--- src/rtl/led_pkg.sv ---
// Shared LED driver definitions: global mode encoding.
// Optional breathe mode is enabled by LED_BREATHE_EN.
package led_pkg;

  localparam int MODE_W = 2;

  typedef enum logic [MODE_W-1:0] {
    LED_STATIC  = 2'd0,
    LED_BLINK   = 2'd1,
    LED_PWM     = 2'd2,
    LED_BREATHE = 2'd3
  } led_mode_e;

endpackage

--- src/rtl/led_prescaler.sv ---
// Prescaler: one-cycle tick every TICK_DIV clk cycles.
// Counts 0..TICK_DIV-1 and restarts.
module led_prescaler
  import led_pkg::*;
#(
  parameter int TICK_DIV = 1000
) (
  input  logic clk,
  input  logic rst,
  output logic tick
);

  localparam int W = (TICK_DIV > 1) ? $clog2(TICK_DIV) : 1;
  localparam logic [W-1:0] LAST = W'(TICK_DIV - 1);

  logic [W-1:0] cnt_q;
  logic [W-1:0] cnt_d;

  always_comb begin
    cnt_d = cnt_q + W'(1);
    if (cnt_q == LAST) begin
      cnt_d = '0;
    end
  end

  always_ff @(posedge clk) begin
    if (rst) begin
      cnt_q <= '0;
    end else begin
      cnt_q <= cnt_d;
    end
  end

  assign tick = (cnt_q == LAST);

endmodule

--- src/rtl/led_driver_pwm.sv ---
// Multi-channel LED driver: static, blink, PWM dim modes.
// Define LED_BREATHE_EN to make mode 3 a breathe ramp.
module led_driver_pwm
  import led_pkg::*;
#(
  parameter int N_LEDS      = 4,
  parameter int PWM_BITS    = 8,
  parameter int TICK_DIV    = 1000,
  parameter int BLINK_TICKS = 250,
  parameter bit ACTIVE_LOW  = 1'b0
) (
  input  logic                clk,
  input  logic                rst,
  input  logic [N_LEDS-1:0]   led_in,
  input  logic [MODE_W-1:0]   mode,
  input  logic [PWM_BITS-1:0] duty,
  output logic [N_LEDS-1:0]   led_out,
  output logic                period_start
);

  localparam logic [PWM_BITS-1:0] PWM_MAX = '1;
  localparam int BW = (BLINK_TICKS > 1) ? $clog2(BLINK_TICKS) : 1;
  localparam logic [BW-1:0] BLINK_LAST = BW'(BLINK_TICKS - 1);

  logic                tick;
  logic                wrap;
  logic [PWM_BITS-1:0] pwm_cnt_q, pwm_cnt_d;
  logic                bound_q, bound_d;
  led_mode_e           mode_q, mode_d;
  logic [PWM_BITS-1:0] duty_q, duty_d;
  logic [BW-1:0]       blink_cnt_q, blink_cnt_d;
  logic                blink_ph_q, blink_ph_d;
  logic [N_LEDS-1:0]   led_out_q, led_out_d;
  logic                pstart_q, pstart_d;
  logic [N_LEDS-1:0]   act;
`ifdef LED_BREATHE_EN
  logic [PWM_BITS-1:0] level_q, level_d;
  logic                dir_up_q, dir_up_d;
`endif

  function automatic logic pwm_on(
    input logic [PWM_BITS-1:0] d,
    input logic [PWM_BITS-1:0] c
  );
    if (d == '0) begin
      return 1'b0;
    end else if (d == PWM_MAX) begin
      return 1'b1;
    end else begin
      return c < d;
    end
  endfunction

  led_prescaler #(
    .TICK_DIV(TICK_DIV)
  ) u_presc (
    .clk (clk),
    .rst (rst),
    .tick(tick)
  );

  // Settings latch on the wrap edge so a period never mixes modes.
  always_comb begin
    wrap      = (pwm_cnt_q == PWM_MAX);
    pwm_cnt_d = pwm_cnt_q + PWM_BITS'(1);
    bound_d   = wrap;
    pstart_d  = bound_q;
    mode_d    = mode_q;
    duty_d    = duty_q;
    if (wrap) begin
      mode_d = led_mode_e'(mode);
      duty_d = duty;
    end
    blink_cnt_d = blink_cnt_q;
    blink_ph_d  = blink_ph_q;
    if (tick) begin
      if (blink_cnt_q == BLINK_LAST) begin
        blink_cnt_d = '0;
        blink_ph_d  = ~blink_ph_q;
      end else begin
        blink_cnt_d = blink_cnt_q + BW'(1);
      end
    end
`ifdef LED_BREATHE_EN
    level_d  = level_q;
    dir_up_d = dir_up_q;
    if (tick) begin
      if (dir_up_q) begin
        if (level_q == PWM_MAX) begin
          dir_up_d = 1'b0;
          level_d  = level_q - PWM_BITS'(1);
        end else begin
          level_d  = level_q + PWM_BITS'(1);
        end
      end else begin
        if (level_q == '0) begin
          dir_up_d = 1'b1;
          level_d  = PWM_BITS'(1);
        end else begin
          level_d  = level_q - PWM_BITS'(1);
        end
      end
    end
`endif
  end

  always_comb begin
    act = led_in;
    unique case (1'b1)
      (mode_q == LED_BLINK): begin
        act = led_in & {N_LEDS{blink_ph_q}};
      end
      (mode_q == LED_PWM): begin
        act = led_in & {N_LEDS{pwm_on(duty_q, pwm_cnt_q)}};
      end
`ifdef LED_BREATHE_EN
      (mode_q == LED_BREATHE): begin
        act = led_in & {N_LEDS{pwm_on(level_q, pwm_cnt_q)}};
      end
`endif
      default: begin
        act = led_in;
      end
    endcase
    led_out_d = act ^ {N_LEDS{ACTIVE_LOW}};
  end

  always_ff @(posedge clk) begin
    if (rst) begin
      pwm_cnt_q   <= '0;
      bound_q     <= 1'b0;
      mode_q      <= LED_STATIC;
      duty_q      <= '0;
      blink_cnt_q <= '0;
      blink_ph_q  <= 1'b1;
      led_out_q   <= {N_LEDS{ACTIVE_LOW}};
      pstart_q    <= 1'b0;
    end else begin
      pwm_cnt_q   <= pwm_cnt_d;
      bound_q     <= bound_d;
      mode_q      <= mode_d;
      duty_q      <= duty_d;
      blink_cnt_q <= blink_cnt_d;
      blink_ph_q  <= blink_ph_d;
      led_out_q   <= led_out_d;
      pstart_q    <= pstart_d;
    end
  end

`ifdef LED_BREATHE_EN
  always_ff @(posedge clk) begin
    if (rst) begin
      level_q  <= '0;
      dir_up_q <= 1'b1;
    end else begin
      level_q  <= level_d;
      dir_up_q <= dir_up_d;
    end
  end
`endif

  assign led_out      = led_out_q;
  assign period_start = pstart_q;

endmodule
--- config.mk ---
export PLATFORM = ihp-sg13g2
export DESIGN_NAME = led_driver_pwm
export DESIGN_NICKNAME = d
export VERILOG_FILES = /design/src/rtl/led_pkg.sv /design/src/rtl/led_prescaler.sv /design/src/rtl/led_driver_pwm.sv
export SDC_FILE = /design/constraint.sdc
export NUM_CORES = 1
export LEC_CHECK = 0
export ABC_AREA = 1
export BUFFER_PORTS_ARGS = -buffer_cell sg13g2_buf_2
export CORE_MARGIN = 20
export CORE_UTILIZATION = 30
export CTS_BUF_LIST = sg13g2_buf_8
export CTS_CLUSTER_SIZE = 5
export DETAILED_ROUTE_END_ITERATION = 6
export PLACE_DENSITY = 0.45
export SLEW_MARGIN = 15
export SYNTH_ARGS = -nofsm -noshare
export SYNTH_HDL_FRONTEND = slang
export SYNTH_HIERARCHICAL = 1
export SYNTH_SLANG_ARGS = --single-unit
--- constraint.sdc ---
create_clock -name clk -period 2.05 [get_ports clk]
set_input_delay 0.205 -clock clk [delete_from_list [all_inputs] [get_ports clk]]
set_output_delay 0.205 -clock clk [all_outputs]
set_load 0.03 [all_outputs]
--- ihp-sg13g2_excerpts/config.mk ---
# Excerpt of ihp-sg13g2/config.mk
# The design's config.mk overrides what is set with ?=.
export DONT_USE_CELLS += \
sg13g2_lgcp_1 \
sg13g2_sighold \
sg13g2_slgcp_1 \
sg13g2_dfrbp_2
export CORE_MARGIN ?= 17.5
export PLACE_DENSITY ?= 0.65
export MIN_ROUTING_LAYER    ?= Metal2
export MAX_ROUTING_LAYER    ?= Metal5
--- ihp-sg13g2_excerpts/tech.lef ---
# Excerpt of ihp-sg13g2/lef/sg13g2_tech.lef
LAYER Metal2
  TYPE ROUTING ;
  DIRECTION VERTICAL ;
  PITCH 0.48 ;
  WIDTH 0.20 ;
END Metal2
LAYER Metal3
  TYPE ROUTING ;
  DIRECTION HORIZONTAL ;
  PITCH 0.42 ;
  WIDTH 0.20 ;
END Metal3
LAYER Metal4
  TYPE ROUTING ;
  DIRECTION VERTICAL ;
  PITCH 0.48 ;
  WIDTH 0.20 ;
END Metal4
LAYER Metal5
  TYPE ROUTING ;
  DIRECTION HORIZONTAL ;
  PITCH 0.42 ;
  WIDTH 0.20 ;
END Metal5
# Excerpt of ihp-sg13g2/lef/sg13g2_stdcell.lef
SITE CoreSite
  CLASS CORE ;
  SIZE 0.48 BY 3.78 ;
END CoreSite
--- ihp-sg13g2_excerpts/setRC.tcl ---
# Excerpt of ihp-sg13g2/setRC.tcl
# kohm/um and pF/um, for estimates until the routed wires are extracted.
set_layer_rc -layer Metal2 -resistance 2.53519E-03 -capacitance 1.69121E-04
set_layer_rc -layer Metal3 -resistance 1.54329E-03 -capacitance 1.82832E-04
set_layer_rc -layer Metal4 -resistance 6.31424E-04 -capacitance 1.66454E-04
set_layer_rc -layer Metal5 -resistance 6.84051E-04 -capacitance 8.57431E-05
set_wire_rc -signal -resistance 2.07259E-03 -capacitance 1.73072E-04
set_wire_rc -clock -resistance 2.48603E-03 -capacitance 1.44812E-04
--- ihp-sg13g2_excerpts/cells.lib ---
/* An excerpt, not the whole library; the values are those that the flow read. Cells: for some kinds
   of gate, the type with the most instances after synthesis of the first run. It also covers part
   of the worst setup path after synthesis of the first run. Some of that path's arcs have their
   delay table, with only the index points near the path's slews and loads. Where several tables fit
   an arc's edges, the slowest sets its delay; tables that set no delay on this path are left out.
   Other cells, attributes and tables are omitted. */
/* ihp-sg13g2/lib/sg13g2_stdcell_typ_1p20V_25C.lib */
library (sg13g2_stdcell_typ_1p20V_25C) {
  delay_model : table_lookup;
  capacitive_load_unit (1,pf);
  leakage_power_unit : "1pW";
  time_unit : "1ns";
  voltage_unit : "1V";
  nom_temperature : 25;
  nom_voltage : 1.2;
  operating_conditions (sg13g2_stdcell_typ_1p20V_25C) {
    process : 1;
    temperature : 25;
    voltage : 1.2;
  }
  lu_table_template (TIMING_DELAY_7x7ds1) {
    variable_1 : input_net_transition;
    variable_2 : total_output_net_capacitance;
  }
  cell (sg13g2_a21oi_1) {
    area : 9.072;
    pin (Y) {
      direction : "output";
      function : "!((A1*A2)+B1)";
      timing () {
        related_pin : "B1";
        timing_sense : negative_unate;
        timing_type : combinational;
        when : "(A1 * !A2)";
        cell_fall (TIMING_DELAY_7x7ds1) {
          index_1 ("0.0186, 0.0966");
          index_2 ("0.001, 0.0234");
          values ( \
            "0.0222611, 0.0743531", \
            "0.0440485, 0.120523" \
          );
        }
      }
    }
    pin (A1) {
      direction : "input";
      capacitance : 0.00301392;
    }
    pin (A2) {
      direction : "input";
      capacitance : 0.00304949;
    }
    pin (B1) {
      direction : "input";
      capacitance : 0.00287829;
    }
  }
  cell (sg13g2_dfrbpq_1) {
    area : 48.9888;
    cell_leakage_power : 510.516;
    pin (Q) {
      direction : "output";
      function : "IQ";
      timing () {
        related_pin : "CLK";
        timing_sense : non_unate;
        timing_type : rising_edge;
        cell_rise (TIMING_DELAY_7x7ds1) {
          index_1 ("0.0186, 0.0966");
          index_2 ("0.001, 0.0234, 0.039");
          values ( \
            "0.156312, 0.221556, 0.264872", \
            "0.193883, 0.259702, 0.303134" \
          );
        }
      }
    }
    pin (CLK) {
      direction : "input";
      capacitance : 0.00276968;
    }
    pin (D) {
      direction : "input";
      capacitance : 0.00141962;
    }
    pin (RESET_B) {
      direction : "input";
      capacitance : 0.00508666;
    }
    ff (IQ,IQN) {
      clear : "RESET_B'";
      clocked_on : "CLK";
      next_state : "D";
    }
  }
  cell (sg13g2_inv_1) {
    area : 5.4432;
    cell_leakage_power : 63.0032;
    pin (Y) {
      direction : "output";
      function : "!(A)";
      timing () {
        related_pin : "A";
        timing_sense : negative_unate;
        timing_type : combinational;
        cell_rise (TIMING_DELAY_7x7ds1) {
          index_1 ("0.0186, 0.0966");
          index_2 ("0.001, 0.0234");
          values ( \
            "0.0205647, 0.0848969", \
            "0.0398334, 0.127379" \
          );
        }
      }
    }
    pin (A) {
      direction : "input";
      capacitance : 0.00286745;
    }
  }
  cell (sg13g2_nand2_2) {
    area : 10.8864;
    pin (Y) {
      direction : "output";
      function : "!(A*B)";
      timing () {
        related_pin : "A";
        timing_sense : negative_unate;
        timing_type : combinational;
        cell_fall (TIMING_DELAY_7x7ds1) {
          index_1 ("0.0186, 0.0966, 0.174");
          index_2 ("0.001, 0.0468");
          values ( \
            "0.027759, 0.128487", \
            "0.0486642, 0.169885", \
            "0.0604594, 0.205843" \
          );
        }
      }
    }
    pin (A) {
      direction : "input";
      capacitance : 0.00559162;
    }
    pin (B) {
      direction : "input";
      capacitance : 0.00571313;
    }
  }
  cell (sg13g2_nor2_1) {
    area : 7.2576;
    cell_leakage_power : 82.9235;
    pin (Y) {
      direction : "output";
      function : "!(A+B)";
    }
    pin (A) {
      direction : "input";
      capacitance : 0.00304068;
    }
    pin (B) {
      direction : "input";
      capacitance : 0.00291906;
    }
  }
  cell (sg13g2_nor3_2) {
    area : 16.3296;
    pin (Y) {
      direction : "output";
      function : "!(A+B+C)";
      timing () {
        related_pin : "C";
        timing_sense : negative_unate;
        timing_type : combinational;
        cell_rise (TIMING_DELAY_7x7ds1) {
          index_1 ("0.0186, 0.0966");
          index_2 ("0.001, 0.0468");
          values ( \
            "0.0462979, 0.253526", \
            "0.0695274, 0.282839" \
          );
        }
      }
    }
    pin (A) {
      direction : "input";
      capacitance : 0.00575969;
    }
    pin (B) {
      direction : "input";
      capacitance : 0.0057518;
    }
    pin (C) {
      direction : "input";
      capacitance : 0.00557185;
    }
  }
}
---- Word-level counts from Yosys, hierarchy flattened ----
Cells that the tools add are included.
storage, ports and cells
  register bits ........................... 43
  latch bits .............................. 0
  memory bits (writable) .................. 0
  bits in read-only memories .............. 0
  input port bits ......................... 16
  output and inout bits ................... 5
  word-level logic and storage cells ...... 30
  memories ................................ 0
operators by class
  add/sub/neg operators ................... 3
  multiply operators ...................... 0
  divide/modulo/power cells ............... 0
  order comparisons ....................... 1
  eq/ne operators ......................... 6
  shift-type cells ........................ 0
  multiplexer cells ....................... 5
  bitwise operators ....................... 3
  reductions and logical operators ........ 3
operator list
  operator               count
  $eq 8x8->1 const B     3
  $add 8x1->8 const B    2
  $add 10x1->10 const B  1
  $eq 10x10->1 const B   1
  $and 4x4->4            2
  $logic_not 8->1        1
  $lt 8x8->1             1
  $mux 8                 1
  $pmux 4 s2             1
  $mux 1                 3
  $eq 2x1->1 const B     1
  $eq 2x2->1 const B     1
  $reduce_and 2->1       1
  $reduce_or 2->1        1
  $not 1->1              1

---- Longest topological paths before layout ----
Gate-level depths: netlist of the first run.
  depth in word-level cells ............... 6
  gate-level depth with buffers ........... 12

---- By module ----
The synthesis of the first run kept the hierarchy.
modules (own cells, without submodules)
  module          instances  cells each  area an instance (µm²)  sequential area each (µm²)
  led_driver_pwm  1          185         2854.0                  1616.6
  led_prescaler   1          53          854.6                   489.9

---- Worst setup path before layout of the first run ----
No wires, ideal clock.
  path type ............................... flip-flop to flip-flop
  start ................................... reg u_presc.cnt_q[0]
  end ..................................... reg blink_cnt_q[7]
  library setup time ...................... 129 ps
  arrival time ............................ 1117 ps
  data required time ...................... 1921 ps
  setup slack ............................. 804 ps
  cell stages (with the launch flop) ...... 13
  path buffers ............................ 0
  period minus slack after synthesis ...... 1246 ps
  cell sequence ........................... dfrbpq_1 nand2_2 inv_1 nand2_1 nor3_1 inv_1 nor2_1 inv_1 nor3_2 nand2_1 inv_1 a21oi_1 nor3_1
on the way
  word-level cells in the longest chain between the ends .. 1
ends and longest elaborated chain
  what                      RTL line               text
  start: declaration        led_prescaler.sv:16    logic [W-1:0] cnt_q;
  start signal: assignment  led_prescaler.sv:30    cnt_q <= cnt_d;
  $eq 10x10->1              led_prescaler.sv:34    assign tick = (cnt_q == LAST);
  net tick                  led_driver_pwm.sv:25   logic tick;
  end signal: assignment    led_driver_pwm.sv:143  blink_cnt_q <= blink_cnt_d;
  end: declaration          led_driver_pwm.sv:31   logic [BW-1:0] blink_cnt_q, blink_cnt_d;
The timed path passes the listed nets, and every way through them passes these cells.
A chain may end at the register's enable or synchronous reset.

---- Worst setup path after layout of the first run ----
Ends and elaborated chain as after synthesis.

---- Use of the excerpt's cells after synthesis of the first run ----
cells by type
  cell type                      count  area (µm²)
  dfrbpq_1                       43     2106.5
  inv_1                          36     196.0
  nor2_1                         35     254.0
  nand2_2                        6      65.3
  a21oi_1                        6      54.4
  nor3_2                         2      32.7
  types not in the excerpt (18)  110    999.7
  total                          238    3708.6

---- Cell delays on the worst setup path before layout of the first run ----
No wires, ideal clock.
start of the path
  path type ............................... flip-flop to flip-flop
  clock arrival at the launching flip-flop .. 0.0000 ns
arc by arc
  cell type  timing arc  edges       slew at the input (ns)  fanout  load capacitance (pF)  arc delay (ns)  arrival at the output (ns)
  dfrbpq_1   CLK->Q      rise->rise  0.0000                  3       0.0117                 0.1785          0.1785
  nand2_2    A->Y        rise->fall  0.0583                  2       0.0082                 0.0559          0.2344
  inv_1      A->Y        fall->rise  0.0437                  3       0.0089                 0.0520          0.2864
  nand2_1    A->Y        rise->fall  0.0483                  2       0.0059                 0.0608          0.3472
  nor3_1     A->Y        fall->rise  0.0504                  5       0.0150                 0.2115          0.5587
  inv_1      A->Y        rise->fall  0.2238                  2       0.0061                 0.0808          0.6395
  nor2_1     A->Y        fall->rise  0.0595                  3       0.0089                 0.1018          0.7413
  inv_1      A->Y        rise->fall  0.0939                  2       0.0082                 0.0640          0.8053
  nor3_2     C->Y        fall->rise  0.0452                  3       0.0089                 0.0903          0.8956
  nand2_1    A->Y        rise->fall  0.0950                  2       0.0057                 0.0758          0.9714
  inv_1      A->Y        fall->rise  0.0574                  2       0.0059                 0.0468          1.0182
  a21oi_1    B1->Y       rise->fall  0.0396                  1       0.0028                 0.0329          1.0511
  nor3_1     C->Y        fall->rise  0.0408                  1       0.0014                 0.0658          1.1168
at the end point
  arrival time ............................ 1.1168 ns
  data required time ...................... 1.9208 ns
  setup slack ............................. 0.8039 ns

==> results by group, run 1 <==
Worst hold path
  • Min-delay worst type: input pin to flip-flop

Timing
  • Fin Clk Skew: 2.19 ps
  • Hold slack: 194 ps
  • Max frequency: 0.682 GHz
  • Worst slew pin tran: ~310 ps
  • Count of final setup violators: 0
  • RSZ-0062 raised after global routing: no
  • Final min period: 1470 ps
  • Final hold vios: 0
  • Final setup TNS: 0 ps
  • Max Slew Vio Count: 0
  • Fin crit share: a little over 70%
  • Slew headroom: 87.7%
  • Max-fanout violation count: 0

Finish
  • Area of the multi-input gates: 1320 sq um
  • Layout cell share with drive strength beyond 1: 14.4%
  • Area Growth Syn to Fin: 18.4%
  • ANT cells: 0
  • Register area: 2110 sq um
  • Fillers: about 770
  • Final net count: between 300 and 400
  • Commonest cells after routing, fill and taps aside: dfrbpq_1, tiehi, inv_1, nor2_1, nand2_1

Clocking
  • Hold buffers post-CTS: 0
  • Post-CTS setup buffers: 0
  • Worst-Skew Late Latency: about 170 ps
  • CTS Sinks: 43
  • Post_cts resized: 0
  • Clock H-tree levels: 3
  • Clock buffer depth: 2
  • Total CTS buffers: 9
  • CTS tree: done
  • Clk slew on worst S/H paths: 30 ps
  • Root Buffer: buf_8

Worst setup path
  • Critical Path AT: 1510 ps
  • Critical-path cell list: nand2_2 -> inv_1 -> nand2_1 -> nor3_1 -> inv_1 -> nor2_1 -> inv_1 -> nor3_2 -> nand2_1 -> inv_1 -> a21oi_1 -> nor3_1
  • CP startpoint kind: flip-flop
  • Crit path from: u_presc/cnt_q[0]
  • Top cell by count, worst path: inv_1
  • Worst r2r path cells: 12
  • Slowest stage cell on the critical path: nor3_1
  • Crit. End Element: flip-flop
  • R2R Setup Slk: 580 ps
  • Critical Path RT: 2090 ps
  • Crit path kind: flip-flop to flip-flop
  • Critical-path maximum fanout: 5
  • RR Endpoint: blink_cnt_q[7]
  • Critical path destination: blink_cnt_q[7]
  • Worst r2r src: u_presc/cnt_q[0]
  • Worst stage delay on the critical path: 280 ps

Yosys
  • Top post-synthesis cells by area: dfrbpq_1, nor2_1, nand2_1, nor3_1, inv_1
  • Synthesis warning total: 4
  • Post-synthesis sequential area ratio: 56.8%
  • Area share of the largest cell type after synthesis: between 50% and 60%
  • Synth Instances: ~240
  • Synth Area per Inst: 15.6 sq um
  • Register bit total from synthesis: 43
  • Synthesized area: 3710 sq um
  • Leading area contributor after synthesis: dfrbpq_1
  • Yosys cell types: 24

Drt
  • Metal3 WL: 2380 um
  • Routed wl Metal4: 21 um
  • Routed Antenna Nets: 0
  • Initial DRT Pass Iterations: 4
  • Drt drc: 0
  • Mean number of vias per cell: between 4 and 5
  • Via count: 1448
  • Final wirelength: 5120 um
  • Wire per inst: 16.4 um
  • Metal2 wire length: 2720 um
  • Top sig layer: Metal4
  • 1st-iter DRT viols: 48

GRT
  • GRT Total Usage: 3.57%
  • Pin count of the biggest net entering global routing: 9
  • Global-route wire length before repair: 8900 um
  • Antenna violations before repair: 0
  • Total gr overflow: 0
  • Vias in the first global route: 1571

Die
  • Num rows: 28
  • Ports: 21
  • Core area: around 12000 sq um
  • Die H: 151 um
  • Starting Density: 31.6%
  • Die area: 22900 sq um
  • N_taps: 0
  • Die Span X: 151 um

Run status
  • Status: completed

Power
  • VDD IR max: 3.06 mV
  • Leakage: 0.470 uW
  • Power per cell area: 399 nW/um^2

Placed design
  • Placer Congestion: 0.482
  • Hpwl dp: 3920 um
  • Input/output buffers: 20

Job
  • Max-cap violations: 0
[metrics by stage]
| step | area [sq um] | std cells | power, uW | util, % | setup WS, ps |
|---|---|---|---|---|---|
| 6_report | 4390 | 313 | 1750 | 37.4 | 585 |
| 5_1_grt | 4390 | 313 | 1830 | 37.4 | 382 |
| 2_1_floorplan | 4010 | 279 | 1190 | - | 804 |
| 3_3_place_gp | 4150 | 299 | 1210 | 35.4 | 674 |
| 3_5_place_dp | 4150 | 299 | 1210 | 35.4 | 568 |
| 4_1_cts | 4390 | 313 | 1780 | 37.4 | 555 |
[state kept, by name, indices dropped and copies added (netlist names)]
name,count
mode_q,2
duty_q,8
led_out,4
period_start,1
blink_cnt_q,8
blink_ph_q,1
pwm_cnt_q,8
u_presc/cnt_q,10
bound_q,1
[cells by family (layout without fill, tap and decap cells)]
family	Yosys count	count (layout)	synth area share, %
other cells	2	43	0.391
flops	43	43	56.8
simple gates	129	129	29.6
compound gates	21	21	5.23
buf+inv	41	75	7.19
xor+xnor	2	2	0.783
[critical path: cells and delay by family (launching register included)]
kind | cells | cell delay (ps)
and+or+nand+nor | 7 | 800
buffers and inverters | 4 | 290
DFF | 1 | 200
AOI/OAI and AO/OA | 1 | 40
[cells in the mapped netlist, drive strengths merged]
library cell,n
dfrbpq,43
nand2,40
inv,37
nor2,37
nor3,27
nor2b,16
o21ai,13
a21oi,6
nand3,6
buf,4
a22oi,2
nand2b,2
tiehi,2
nand3b,1
xnor2,1
xor2,1
[power breakdown]
group	internal [uW]	total (uW)	switching, uW
sequential	1150	1150	4.92
clock	330	553	223
combinational	19.5	49.8	30.2
[layout make-up]
class / count / share of cell area, %
clock inverter: 5 / 0.620
clock buffer: 9 / 4.83
tie: 43 / 7.10
sequential: 43 / 48.0
inverter: 37 / 4.63
timing repair buffer: 24 / 4.79
multi-input combinational: 152 / 30.1
[how the worst min path moves through the flow]
stage	cells after the start	endpoint	from
floorplan	1	period_start	bound_q
global placement	1	period_start	bound_q
detailed placement	1	period_start	bound_q
CTS	3	mode_q[0]	mode[0]
global route	3	duty_q[0]	duty[0]
finish	3	duty_q[0]	duty[0]
[routing by layer]
layer   track usage, %  vias up
Metal1               -      884
Metal2            8.49      562
Metal3            6.05        2
Metal4               0        0
Metal5               0        -
No activity file was read; power rests on OpenSTA's default activity.
==> run 2: changes to the inputs <==
PLACE_DENSITY = 0.47   (was 0.45)
clock period = 1.3 ns   (was 2.05 ns; I/O delays follow)
==> results by group, run 2 (same netlist as run 1, synthesis figures left out) <==
Die
  • N_taps: 0 (unchanged)
  • Die H: 151 um (unchanged)
  • Starting Density: 31.6% (unchanged)
  • Core area: 11700 sq um (unchanged)
  • Ports: 21 (unchanged)
  • Num rows: 28 (unchanged)
  • Die area: 22900 sq um (unchanged)
  • Die Span X: 151 um (unchanged)

Timing
  • Final hold vios: 0 (unchanged)
  • Max-fanout violation count: 0 (unchanged)
  • Worst slew pin tran: 171 ps (-138 ps)
  • Max frequency: 0.845 GHz (+24%)
  • Final min period: 1180 ps (-282 ps)
  • Fin Clk Skew: 2.25 ps (+0.0663 ps)
  • Max Slew Vio Count: 0 (unchanged)
  • Slew headroom: 93.2% (+5.5 points)
  • Fin crit share: 91.0% (+20 points)
  • Count of final setup violators: 0 (unchanged)

GRT
  • GRT Total Usage: 3.55% (-0.022 points)
  • Global-route wire length before repair: 8690 um (-2.3%)
  • Total gr overflow: 0 (unchanged)
  • Antenna violations before repair: 0 (unchanged)
  • Pin count of the biggest net entering global routing: 9 (unchanged)
  • Vias in the first global route: 1558 (-0.83%)

Drt
  • Initial DRT Pass Iterations: 4 (unchanged)
  • Routed wl Metal4: 15 um (-29%)
  • 1st-iter DRT viols: 62 (+29%)
  • Mean number of vias per cell: 4.65 (+0.53%)
  • Metal3 WL: 2450 um (+2.9%)
  • Final wirelength: 5170 um (+1.1%)
  • Top sig layer: Metal4
  • Wire per inst: 16.3 um (-0.50%)
  • Via count: 1479 (+2.1%)
  • Drt drc: 0 (unchanged)
  • Metal2 wire length: 2710 um (-0.29%)
  • Routed Antenna Nets: 0 (unchanged)

Power
  • Leakage: 0.466 uW (-0.75%)
  • VDD IR max: 3.86 mV (+26%)
  • Power consumption: 2770 uW (+58%)
  • Power per cell area: 618 nW/um^2 (+55%)

Worst hold path
  • Min-delay worst type: input pin to flip-flop
  • Hold Crit Start: duty[6]
  • WHS Path Cells: 3 (unchanged)

Finish
  • Fillers: 768 (unchanged)
  • ANT cells: 0 (unchanged)
  • Commonest cells after routing, fill and taps aside: dfrbpq_1, tiehi, inv_1, nor2_1, nand2_1
  • Area of the multi-input gates: 1340 sq um (+1.1%)
  • Largest register FFs: 10 (unchanged)
  • Layout cell share with drive strength beyond 1: 16.0% (+1.7 points)
  • Final net count: 331 (+1.5%)
  • Area Growth Syn to Fin: 20.7%
  • Reg with most FFs: u_presc/cnt_q
  • Final instance area: 4480 sq um (+1.9%)
  • Final cell count without fillers: 318 (+1.6%)
  • Final core occ: 38.2% (+0.73 points)
  • Register area: 2110 sq um (unchanged)

Worst setup path
  • Critical-path maximum fanout: 8 (+3)
  • Top cell by count, worst path: nand2_2
  • Crit. End Element: flip-flop
  • Worst stage delay on the critical path: 220 ps (-60 ps)
  • Worst path bufs/invs: 1 (-3)
  • CP startpoint kind: flip-flop
  • Crit path kind: flip-flop to flip-flop
  • CP top delay family: simple AND/OR/NAND/NOR gates
  • Critical Path RT: 1340 ps (-750 ps)
  • Worst r2r src: pwm_cnt_q[1]
  • Slowest stage cell on the critical path: dfrbpq_1
  • Critical-path cell list: nand2_2 -> nor2b_2 -> nand2_2 -> nor2_2 -> nand2_2 -> nor2b_2 -> nand2_2 -> nor2_2 -> buf_8 -> nand2_1 -> o21ai_1
  • Stages on worst setup path: 11 (-1)
  • Crit path from: pwm_cnt_q[1]
  • Critical Path AT: 1230 ps (-280 ps)
  • Worst r2r path cells: 11 (-1)

Placed design
  • Cell Area, Placed: 4190 sq um (+0.92%)
  • Placer Congestion: 0.493 (+2.2%)
  • Hpwl dp: 3950 um (+0.56%)
  • Placed cell count: 301 (+0.67%)
  • Input/output buffers: 20 (unchanged)

Clocking
  • CTS Sinks: 43 (unchanged)
  • Clk slew on worst S/H paths: 30 ps (about the same)
  • Clock H-tree levels: 3 (unchanged)
  • CTS tree: done
  • Total CTS buffers: 9 (unchanged)
  • Worst-Skew Late Latency: 170 ps (about the same)
  • Clock buffer depth: 2 (unchanged)
  • Root Buffer: buf_8

Run status
  • Status: completed

Job
  • Max-cap violations: 0 (unchanged)
-- run 2: final timing paths --
kind | end | slack, ps
worst min register to register | period_start | 270
worst max-delay path | duty_q[1] | 120
worst max register to register | duty_q[1] | 120
worst min-delay path | duty_q[6] | 120
-- run 2: worst reg2reg max path: cells and delay by family (launching register included) --
family | cells | stage delay, ps
buffers and inverters | 1 | 110
and+or+nand+nor | 9 | 700
DFF | 1 | 220
AOI/OAI and AO/OA | 1 | 40
-- run 2: per-stage QoR --
stage / setup WS [ps] / setup TNS, ps / hold slack (ps)
after global routing: -7.62 / -7.62 / 108
after floorplan: 53.9 / 0 / 189
after detailed placement: 61.3 / 0 / 261
after global placement: 80.3 / 0 / 261
final: 117 / 0 / 120
after CTS: 52.4 / 0 / 107
-- run 2: repair_timing --
| action | 4_1_cts | 5_1_grt |
|---|---|---|
| gates resized for setup | 0 | 5 |
| setup buffers | 0 | 3 |
| setup endpoints to repair | 0 | 14 |
| hold buffers | 0 | 0 |
-- run 2: routing by layer --
metal | GRT usage, % | up-vias
Metal2 | 8.14 | 581
Metal4 | 0 | 0
Metal5 | 0 | -
Metal3 | 6.24 | 6
Metal1 | - | 892
-- run 2: power by group --
group          internal, uW  total (uW)  switching (uW)
Combinational          33.2        82.1            48.9
Clock                   520         870             350
Sequential             1810        1810            8.08
-- run 2: layout make-up --
class                           count  area share, %
Clock buffer                        9           4.74
Clock inverter                      5          0.608
Inverter                           37           4.58
Multi-Input combinational cell    152           29.8
Sequential cell                    43           47.0
Tie cell                           43           6.97
Timing Repair Buffer               29           6.24
